### config.mk
export PLATFORM = ihp-sg13g2
export DESIGN_NAME = mem_ctrl
export DESIGN_NICKNAME = d
export VERILOG_FILES = /design/src/rtl/mem_ctrl.sv
export SDC_FILE = /design/constraint.sdc
export NUM_CORES = 1
export LEC_CHECK = 0
export BUFFER_PORTS_ARGS = -buffer_cell sg13g2_buf_2
export CORE_MARGIN = 20
export CORE_UTILIZATION = 30
export CTS_CLUSTER_DIAMETER = 150
export DETAILED_ROUTE_END_ITERATION = 12
export PLACE_DENSITY = 0.56
export SLEW_MARGIN = 20
export SYNTH_ARGS = -nofsm -noshare
export SYNTH_HDL_FRONTEND = slang
export SYNTH_SLANG_ARGS = --single-unit
### constraint.sdc
create_clock -name clk -period 1.3 [get_ports clk]
set_clock_uncertainty 0.2 [all_clocks]
set_input_delay 0.26 -clock clk [delete_from_list [all_inputs] [get_ports clk]]
set_output_delay 0.26 -clock clk [all_outputs]
set_load 0.1 [all_outputs]
### src/rtl/mem_ctrl.sv
// Load/store unit between a core request port and a word-wide memory bus.
// It handles sub-word byte lanes, misalignment errors and a bounded wait for mem_ack.
package selectPkg;
    typedef enum logic [2:0] {
        SB  = 3'd0,
        SH  = 3'd1,
        SW  = 3'd2,
        SBU = 3'd3,
        SHU = 3'd4
    } sel_type;
endpackage

module mem_ctrl
    import selectPkg::*;
#(
    parameter int REG_LEN = 32,
    parameter int TIMEOUT = 16
) (
    input  logic               clk,
    input  logic               rst_n,
    input  logic               req_valid,
    output logic               req_ready,
    input  logic               req_we,
    input  sel_type            req_sel,
    input  logic [REG_LEN-1:0] req_addr,
    input  logic [REG_LEN-1:0] req_wdata,
    output logic               resp_valid,
    output logic [REG_LEN-1:0] resp_rdata,
    output logic               resp_err,
    output logic               mem_req,
    output logic               mem_we,
    output logic [3:0]         mem_be,
    output logic [REG_LEN-1:0] mem_addr,
    output logic [REG_LEN-1:0] mem_wdata,
    input  logic [REG_LEN-1:0] mem_rdata,
    input  logic               mem_ack
);

    typedef enum logic [1:0] {
        IDLE = 2'd0,
        BUS  = 2'd1,
        RESP = 2'd2
    } state_t;

    state_t             r_state;
    state_t             w_next;
    logic               w_accept;
    logic               w_misaligned;
    logic               w_timeout;
    logic               w_resp_err;
    logic [REG_LEN-1:0] w_resp_rdata;
    logic [7:0]         r_cnt;
    logic               r_we;
    sel_type            r_sel;
    logic [1:0]         r_off;
    logic               r_resp_valid;
    logic               r_resp_err;
    logic [REG_LEN-1:0] r_resp_rdata;
    logic               r_mem_req;
    logic               r_mem_we;
    logic [3:0]         r_mem_be;
    logic [REG_LEN-1:0] r_mem_addr;
    logic [REG_LEN-1:0] r_mem_wdata;

    function automatic logic is_misaligned(input sel_type s, input logic [1:0] a);
        case (s)
            SB, SBU: is_misaligned = 1'b0;
            SH, SHU: is_misaligned = a[0];
            default: is_misaligned = (a != 2'b00);
        endcase
    endfunction

    function automatic logic [3:0] lane_mask(input sel_type s, input logic [1:0] a);
        case (s)
            SB, SBU: lane_mask = 4'b0001 << a;
            SH, SHU: lane_mask = 4'b0011 << a;
            default: lane_mask = 4'b1111;
        endcase
    endfunction

    function automatic logic [REG_LEN-1:0] store_data(input sel_type s, input logic [REG_LEN-1:0] d);
        case (s)
            SB, SBU: store_data = {(REG_LEN/8){d[7:0]}};
            SH, SHU: store_data = {(REG_LEN/16){d[15:0]}};
            default: store_data = d;
        endcase
    endfunction

    // Loads pick the addressed lane of the bus word, then sign- or zero-extend it.
    function automatic logic [REG_LEN-1:0] load_ext(input sel_type s, input logic [1:0] a,
                                                    input logic [REG_LEN-1:0] w);
        logic [7:0]  b;
        logic [15:0] h;
        b = w[{a, 3'b000} +: 8];
        h = w[{a[1], 4'b0000} +: 16];
        case (s)
            SB:      load_ext = {{(REG_LEN-8){b[7]}}, b};
            SBU:     load_ext = {{(REG_LEN-8){1'b0}}, b};
            SH:      load_ext = {{(REG_LEN-16){h[15]}}, h};
            SHU:     load_ext = {{(REG_LEN-16){1'b0}}, h};
            default: load_ext = w;
        endcase
    endfunction

    assign w_accept     = req_valid && (r_state == IDLE);
    assign w_misaligned = is_misaligned(req_sel, req_addr[1:0]);
    assign w_timeout    = (r_cnt == 8'(TIMEOUT - 1));

    // Next-state decode plus the response that is registered on entry to RESP.
    always_comb begin
        w_next       = r_state;
        w_resp_err   = 1'b0;
        w_resp_rdata = '0;
        case (r_state)
            IDLE: begin
                if (w_accept) begin
                    if (w_misaligned) begin
                        w_next     = RESP;
                        w_resp_err = 1'b1;
                    end else begin
                        w_next = BUS;
                    end
                end else begin
                    w_next = IDLE;
                end
            end
            BUS: begin
                if (mem_ack) begin
                    w_next = RESP;
                    if (r_we) begin
                        w_resp_rdata = '0;
                    end else begin
                        w_resp_rdata = load_ext(r_sel, r_off, mem_rdata);
                    end
                end else if (w_timeout) begin
                    w_next     = RESP;
                    w_resp_err = 1'b1;
                end else begin
                    w_next = BUS;
                end
            end
            RESP:    w_next = IDLE;
            default: w_next = IDLE;
        endcase
    end

    // State register.
    always_ff @(posedge clk or negedge rst_n) begin
        if (!rst_n) begin
            r_state <= IDLE;
        end else begin
            r_state <= w_next;
        end
    end

    // Request latch, bus drive and response registers.
    always_ff @(posedge clk or negedge rst_n) begin
        if (!rst_n) begin
            r_cnt        <= 8'd0;
            r_we         <= 1'b0;
            r_sel        <= SB;
            r_off        <= 2'b00;
            r_resp_valid <= 1'b0;
            r_resp_err   <= 1'b0;
            r_resp_rdata <= '0;
            r_mem_req    <= 1'b0;
            r_mem_we     <= 1'b0;
            r_mem_be     <= 4'b0000;
            r_mem_addr   <= '0;
            r_mem_wdata  <= '0;
        end else begin
            r_resp_valid <= (w_next == RESP);
            r_resp_err   <= w_resp_err;
            r_resp_rdata <= w_resp_rdata;
            if (w_accept && !w_misaligned) begin
                r_we        <= req_we;
                r_sel       <= req_sel;
                r_off       <= req_addr[1:0];
                r_cnt       <= 8'd0;
                r_mem_req   <= 1'b1;
                r_mem_we    <= req_we;
                r_mem_be    <= lane_mask(req_sel, req_addr[1:0]);
                r_mem_addr  <= {req_addr[REG_LEN-1:2], 2'b00};
                r_mem_wdata <= store_data(req_sel, req_wdata);
            end else if (r_state == BUS) begin
                if (w_next != BUS) begin
                    r_mem_req <= 1'b0;
                    r_mem_we  <= 1'b0;
                end else begin
                    r_cnt <= r_cnt + 8'd1;
                end
            end
        end
    end

    assign req_ready  = (r_state == IDLE);
    assign resp_valid = r_resp_valid;
    assign resp_err   = r_resp_err;
    assign resp_rdata = r_resp_rdata;
    assign mem_req    = r_mem_req;
    assign mem_we     = r_mem_we;
    assign mem_be     = r_mem_be;
    assign mem_addr   = r_mem_addr;
    assign mem_wdata  = r_mem_wdata;

endmodule

==> flow_summary.ini, run 1 <==
[logic_synthesis]
seq_area_frac_synth_pct = 53.8
syn_area_sq_um = 10600
synth.ff_latch_count = 117
syn_area_per_cell_sq_um = 19.2
yosysTopAreaCellShare_pct = 53.8
syn_inst = 554
yosys-top-cells-area = dfrbpq_1, mux2_1, a21oi_1, nand2_1, o21ai_1
synth_top_cell_by_area = dfrbpq_1
synth-main-ff-cell = dfrbpq_1
yosys_warnings = 1
ys_types = 36

[clocking]
cts_root_buf = buf_8
htree_levels = 5
cts.sinks = 117
clkTransAtPathRegs_ps = 20
cts.path.max_buffers = 3
cts_tree = done
worstSkewPairLatency_ps = 370
cts_inserted_buffers = 49

[route]
routedWlPerCell_um = 29.9
drt-vias-per-instance = 5.67
drtIter0Drc = 294
drt_wl_total_um = 30300
drt-metal2-wl_um = 16700
route.metal4.wl_um = 840
highest_layer = Metal4
drtAntennaViolNets = 0
first_pass_iters = 4
via_count = 5753
route.metal3.wl_um = 12800
drc = 0

[floorplan]
dieArea_sq_um = 52200
core_sq_um = 34900
die_y_um = 228
tap_cells = 0
ios = 209
start_util_pct = 30.5
rows = 49
die_x_um = 228

[global_routing]
grt_pass1_vias = 5940
grt_usage_pct = 7.54
grt_pass1_wl_um = 44100
grt_max_degree = 17
antenna_found_initial = 0
grt-ovfl-total = 0

[setup_path]
cp_common_cell = buf_16
startpoint_type = flip-flop
cp_slowest_cell = a21o_2
endpoint_kind = flip-flop
critical_path_required_ps = 1330
critical_path.max_stage_delay_ps = 200
path_max_fanout = 8
critical_path_arrival_ps = 1320
criticalPathCategory = reg2reg
cp_cell_sequence = nor2_2, nand2_2, a21o_2, buf_16, buf_16, buf_16, o21ai_1

[sta]
max_freq_mhz = 776
hold_viol = 0
slew_headroom_pct = 86.8
setup_violations = 0
drv_fanout = 1
worst_slack_ps = 11.7
finalMaxSlewViolations = 0
worst_slew_pin_slew_ps = 332
fin_crit_ps = 1290
setup-tns-final_ps = 0
period_share_pct = 99.1
rsz0062_at_grt = true

[cells_and_area]
final_cell_mix = buf_2, dfrbpq_1, dlygate4sd3_1
antenna-diode-count = 0
nets = 1109
final_common_cell = buf_2
syn_to_final_growth_pct = 59.0
drive_gt1_share_pct = 35.6
final_core_util_pct = 48.6

[run_status]
violations = max-fanout violations
status = finished with violations

[pwr]
leakage_nw = 1280
powerDensity_nw_per_um2 = 1140
ir_drop_v = 0.0221
p_total_w = 0.0193

[placement]
numPortBuffers = 206
gp_congestion = 0.515
dp_hpwl_um = 22100
post-place-ws_ps = -183

[min_path]
min_path_type = in2reg

[job]
max_cap_violations = 0
[report_power, final]
group / total [W] / switching (W) / internal (W)
logic: 0.00731 / 0.00512 / 0.00220
clock network: 0.00515 / 0.00147 / 0.00367
registers: 0.00685 / 0.000448 / 0.00640
total: 0.0193 / 0.00703 / 0.0123
[critical path, delay by kind of cell, from the launching register on]
kind,cells,cell delay (ps)
AO/OA/AOI/OAI,2,280
buffers and inverters,3,260
AND/OR/NAND/NOR,2,210
flip-flops,1,190
[what timing repair did]
| item | in CTS | in global routing |
|---|---|---|
| hold buffers | 98 | 0 |
| gates resized for setup | 7 | 60 |
| setup endpoints to repair | 25 | 106 |
| pin swaps | 1 | 18 |
| hold endpoints to repair | 101 | 0 |
| setup buffers | 0 | 12 |
[synth_stat cells (14+ instances only)]
| library cell | n |
|---|---|
| dfrbpq_1 | 117 |
| nand3_1 | 39 |
| buf_2 | 14 |
| buf_1 | 14 |
| a21o_1 | 27 |
| a221oi_1 | 14 |
| a21oi_1 | 46 |
| nor2_1 | 29 |
| nand2_1 | 53 |
| o21ai_1 | 42 |
| nand2b_1 | 17 |
| mux2_1 | 65 |
[per-layer routing]
metal / global-route usage [%] / vias up
Metal1: - / 2962
Metal2: 19.6 / 2667
Metal3: 11.3 / 124
Metal4: 0.186 / 0
Metal5: 0 / -
[worst paths after layout]
| path | startpoint | end | slack, ps | cells after the start |
|---|---|---|---|---|
| setup / recovery | resp_valid$_DFF_PN0_ | mem_wdata[15]$_DFFE_PN0P_ | 10 | 7 |
| hold / removal | req_addr[1] | r_off[1]$_DFFE_PN0P_ | 60 | 3 |
| min in group asynchronous | rst_n | mem_addr[25]$_DFFE_PN0P_ | 350 | 2 |
| max in group asynchronous | rst_n | mem_addr[30]$_DFFE_PN0P_ | 190 | 4 |
| hold reg to reg | mem_wdata[31]$_DFFE_PN0P_ | mem_wdata[31]$_DFFE_PN0P_ | 80 | 2 |
| setup reg to reg | resp_valid$_DFF_PN0_ | mem_wdata[15]$_DFFE_PN0P_ | 10 | 7 |
[through the flow]
stage               hold WS, ps  std cells  instance area, sq um
floorplan                  71.6        555                 10800
global placement           72.2        845                 13200
global route               66.6       1015                 16900
CTS                       0.145       1003                 16400
detailed placement         77.8        845                 13200
finish                     64.4       1015                 16900
[cells by family (layout without fill, tap and decap cells)]
kind of cell / after synthesis / count (layout) / share of synthesized area, %
buffers and inverters: 54 / 514 / 6.32
flip-flops: 117 / 117 / 53.8
AO/OA/AOI/OAI: 135 / 135 / 13.3
multiplexers: 66 / 66 / 11.4
other: 1 / 2 / 0.0682
XOR/XNOR: 5 / 5 / 0.682
AND/OR/NAND/NOR: 176 / 176 / 14.3
[flip-flops by register name (all words and copies together), names as in the netlist]
register,count
mem_req,1
r_we,1
resp_err,1
mem_wdata,32
r_cnt,8
r_sel,3
r_off,2
r_state,1
resp_rdata,32
mem_be,4
resp_valid,1
mem_we,1
mem_addr,30
[final cells by class]
cell class              count  area, sq um
repair buffers            445         5210
fillers                  1974        17900
tie cells                   2         14.5
flip-flops and latches    117         5750
clock inverters            11         59.9
multi-input cells         382         4330
inverters                   8         45.4
clock buffers              50         1510
(Power assumes the default switching activity.)
==> run 2, diff against run 1 <==
CELL_PAD_IN_SITES_DETAIL_PLACEMENT = 1   (was not set)
CELL_PAD_IN_SITES_GLOBAL_PLACEMENT = 2   (was not set)
CORE_MARGIN = 17   (was 20)
PLACE_DENSITY = 0.78   (was 0.56)
==> run 2 against run 1 <==
Compared with the run above: the flow still finishes with violations (max-fanout violations); critical path type is now reg2out; combinational power rose by 1%; register-to-register slack hardly changed; sequential cell count did not move; utilization decreased by 0.053 points; critical endpoint is now req_ready; non-clock buffer count down 3; via count fell by 0.37%; critical path depth down 4.
==> flow_summary.ini, run 2 (synthesis results as in run 1) <==
[route]
drc = 0
drt-vias-per-instance = 5.67
route.metal3.wl_um = 14300
drt_wl_total_um = 32100
drtAntennaViolNets = 0
drt-metal2-wl_um = 17300
routedWlPerCell_um = 31.8
drtIter0Drc = 231
first_pass_iters = 4
via_count = 5732
route.metal4.wl_um = 533

[sta]
max_freq_mhz = 770
rsz0062_at_grt = true
fin_crit_ps = 1300
worst_slew_pin_slew_ps = 336
drv_fanout = 1
period_share_pct = 99.9
setup_violations = 0
finalMaxSlewViolations = 0
slew_headroom_pct = 86.6
hold_viol = 0

[clocking]
cts_root_buf = buf_8
htree_levels = 5
cts_tree = done
cts.sinks = 117
cts.path.max_buffers = 3
worstSkewPairLatency_ps = 370
clkTransAtPathRegs_ps = 20
cts_inserted_buffers = 49

[setup_path]
cp_slowest_cell = dfrbpq_2
startpoint_type = flip-flop
criticalPathCategory = reg2out
worst_r2r_path_depth = 6
critical_path.max_stage_delay_ps = 190
worst-path-buf-inv = 2
cp_cell_sequence = nor2_2, buf_2, buf_8
crit_family = buffers and inverters
critical_path_required_ps = 840
path_max_fanout = 2
path_depth = 3
endpoint_kind = output port
critical_path_arrival_ps = 840

[global_routing]
antenna_found_initial = 0
grt_pass1_vias = 6303
grt-ovfl-total = 0
grt_pass1_wl_um = 47100
grt_max_degree = 17
grt_usage_pct = 8.44

[placement]
gp_congestion = 0.592
place_inst = 844
dp_hpwl_um = 23300
numPortBuffers = 206

[cells_and_area]
fillers = 2237
final_common_cell = buf_2
final_cell_mix = buf_2, dfrbpq_1, dlygate4sd3_1
antenna-diode-count = 0
syn_to_final_growth_pct = 58.4
drive_gt1_share_pct = 35.3
final_cell_count_no_fill = 1011
nets = 1106

[job]
max_cap_violations = 0

[min_path]
holdPathStages = 3
min_path_type = in2reg

[floorplan]
core_sq_um = 34800
dieArea_sq_um = 49400
die_y_um = 222
die_x_um = 222
start_util_pct = 30.6
ios = 209
rows = 49
tap_cells = 0

[pwr]
leakage_nw = 1200
p_total_w = 0.0194
powerDensity_nw_per_um2 = 1150
ir_drop_v = 0.0166

[run_status]
status = finished with violations
violations = max-fanout violations
run 2: layout make-up:
class	instances	area, sq um	share of cell area (%)
repair buffers	442	5190	30.8
inverters	8	45.4	0.269
multi-input cells	382	4300	25.5
clock buffers	49	1500	8.92
flip-flops and latches	117	5740	34.1
tie cells	2	14.5	0.0861
clock inverters	11	59.9	0.355
run 2: final timing paths:
| check | from | endpoint | slack (ps) |
|---|---|---|---|
| max in group asynchronous | rst_n | mem_be[1]$_DFFE_PN0P_ | 200 |
| min in group asynchronous | rst_n | mem_addr[16]$_DFFE_PN0P_ | 410 |
| max reg2reg | r_off[1]$_DFFE_PN0P_ | resp_rdata[25]$_DFF_PN0_ | 10 |
| min | mem_rdata[12] | resp_rdata[12]$_DFF_PN0_ | 30 |
| max | r_state[0]$_DFF_PN0_ | req_ready | 2 |
| min reg2reg | mem_wdata[30]$_DFFE_PN0P_ | mem_wdata[30]$_DFFE_PN0P_ | 90 |
run 2: power by group:
part	switching [W]	total [W]	internal [W]
clock network	0.00149	0.00516	0.00367
registers	0.000471	0.00688	0.00641
logic	0.00514	0.00741	0.00227
run 2: stage by stage:
step / worst slack, ps / util [%] / hold WS (ps) / instance area, sq um / setup TNS [ps]
2_1_floorplan: -446 / - / 71.6 / 10800 / -34120
4_1_cts: -32.9 / 47.5 / 8.48 / 16500 / -32.9
3_3_place_gp: -175 / 38.5 / 77.7 / 13400 / -9610
5_1_grt: -70.5 / 48.5 / 21.4 / 16900 / -332
6_report: 1.78 / 48.5 / 34.8 / 16900 / 0
3_5_place_dp: -225 / 38.5 / 80.9 / 13400 / -11750
run 2: what timing repair did:
action,CTS,global route
pin swaps,0,7
gates cloned,0,0
gates resized for setup,5,52
endpoints found under the hold margin,97,2
setup buffers,1,10
endpoints found under the setup margin,20,70
hold buffers,95,1
run 2: layer usage:
metal   GRT usage [%]  up-vias  part of all wire [%]
Metal5              0        -                     0
Metal4         0.0177        0                   1.7
Metal3           13.7       88                    45
Metal2           20.8     2687                    54
Metal1              -     2957                     -
run 2: tightest hold or removal path, stage by stage:
cell	delay, ps
buf_2	80
a221oi_1	90
a21oi_1	100
==> run 3, diff against run 2 <==
CAP_MARGIN = 20   (was not set)
CELL_PAD_IN_SITES_DETAIL_PLACEMENT = not set   (was 1)
CELL_PAD_IN_SITES_GLOBAL_PLACEMENT = not set   (was 2)
PLACE_DENSITY = 0.56   (was 0.78)
==> run 3 against run 2 <==
Compared with the run above: the flow still finishes with violations (max-fanout violations); global-route usage fell by 0.72 points; via count fell by 1.6%; final cell count fell by 0.20%; die area did not move; first-iteration DRC count rose by 21%; non-clock buffer count fell by 3; clock-buffer cell count rose by 1; sequential power barely moved; critical endpoint unchanged.
==> flow_summary.ini, run 3 (synthesis results as in run 1) <==
[run_status]
status = finished with violations
violations = max-fanout violations

[clocking]
cts_inserted_buffers = 49
worstSkewPairLatency_ps = 370
cts_root_buf = buf_8
cts_tree = done
cts.sinks = 117
cts.path.max_buffers = 3
htree_levels = 5
clkTransAtPathRegs_ps = 20

[pwr]
comb_power_share_pct = 38.0
p_total_w = 0.0194
ir_drop_v = 0.0180
p_switching_w = 0.00698
p_seq_share_pct = 35.4
p_int_w = 0.0124
powerDensity_nw_per_um2 = 1140
clockPowerShare_pct = 26.5
leakage_nw = 1290
sw_frac_of_total_pct = 36.1

[floorplan]
dieArea_sq_um = 49400
die_x_um = 222
tap_cells = 0
start_util_pct = 30.6
rows = 49
die_y_um = 222
core_sq_um = 34800
ios = 209

[setup_path]
endpoint_kind = output port
critical_path_required_ps = 840
critical_path_arrival_ps = 820
startpoint_type = flip-flop
path_max_fanout = 4
criticalPathCategory = reg2out

[cells_and_area]
final_cell_mix = buf_2, dfrbpq_1, dlygate4sd3_1
syn_to_final_growth_pct = 58.8
antenna-diode-count = 0
drive_gt1_share_pct = 35.1
nets = 1103
final_common_cell = buf_2
final_core_util_pct = 48.6

[route]
drt_wl_total_um = 28900
first_pass_iters = 4
drt-vias-per-instance = 5.59
drtIter0Drc = 280
routedWlPerCell_um = 28.7
via_count = 5641
drtAntennaViolNets = 0
drc = 0

[sta]
setup_violations = 0
timing.hold.ws_ps = 26.0
period_share_pct = 98.6
fin_crit_ps = 1280
worst_slew_pin_slew_ps = 301
drv_fanout = 1
rsz0062_at_grt = true
hold_viol = 0
finalMaxSlewViolations = 0
slew_headroom_pct = 88.0
worst_slack_ps = 17.8
max_freq_mhz = 780
setup-tns-final_ps = 0

[global_routing]
grt_max_degree = 17
grt_usage_pct = 7.72
antenna_found_initial = 0
grt_pass1_vias = 6019
grt_pass1_wl_um = 42900
grt-ovfl-total = 0

[placement]
post-place-ws_ps = -210
dp_hpwl_um = 21600
gp_congestion = 0.490
numPortBuffers = 206

[job]
max_cap_violations = 0

[min_path]
min_path_type = in2reg
[run 3: cell count changes in the layout (fill, tap and decap cells not counted), moves of 2 or more]
cell      before  now
dfrbpq_2       7    4
buf_2        203  201
buf_4         45   40
dfrbpq_1     110  113
buf_8         56   64
buf_1         74   71
[run 3: repair_timing]
action,CTS,global route
hold buffers,96,1
resized for setup,5,64
pin swaps,0,23
setup buffers,0,8
hold endpoints to repair,102,1
setup endpoints to repair,24,96
[run 3: worst paths after layout]
check,from,to,slack (ps),depth (start not counted)
max,r_state[0]$_DFF_PN0_,req_ready,20,2
max reg2reg,resp_valid$_DFF_PN0_,resp_rdata[23]$_DFF_PN0_,20,7
min,req_addr[1],mem_be[0]$_DFFE_PN0P_,30,4
min in group asynchronous,rst_n,mem_addr[11]$_DFFE_PN0P_,340,3
max in group asynchronous,rst_n,mem_addr[4]$_DFFE_PN0P_,270,5
min reg2reg,mem_wdata[11]$_DFFE_PN0P_,mem_wdata[11]$_DFFE_PN0P_,80,2
[run 3: final cells by class]
class | count | area [sq um]
fill | 1931 | 17900
sequential | 117 | 5740
timing repair buffer | 439 | 5230
multi-input combinational | 382 | 4310
clock buffer | 50 | 1510
clock inverter | 11 | 59.9
inverter | 8 | 45.4
tie | 2 | 14.5
[run 3: critical path, stage by stage, from the launching register on]
cell,delay (ps)
dfrbpq_2,180
nor2_2,130
buf_8,150
[run 3: power by group through the flow]
stage,logic [W],clock network (W),registers (W)
floorplan,0.00185,0,0.0102
global placement,0.00680,0,0.00686
detailed placement,0.00682,0,0.00686
CTS,0.00704,0.00521,0.00684
global route,0.00770,0.00543,0.00696
finish,0.00736,0.00514,0.00685
[run 3: stage by stage]
step,cells,area [sq um]
floorplan,555,10800
global route,1009,16900
finish,1009,16900
global placement,844,13300
detailed placement,844,13300
CTS,1000,16500
[run 3: per-layer routing]
| metal | vias up | global-route usage [%] | routed length, um |
|---|---|---|---|
| Metal5 | - | 0 | 0 |
| Metal4 | 0 | 0.372 | 666 |
| Metal3 | 86 | 12.5 | 12900 |
| Metal2 | 2602 | 18.7 | 15300 |
| Metal1 | 2953 | - | - |
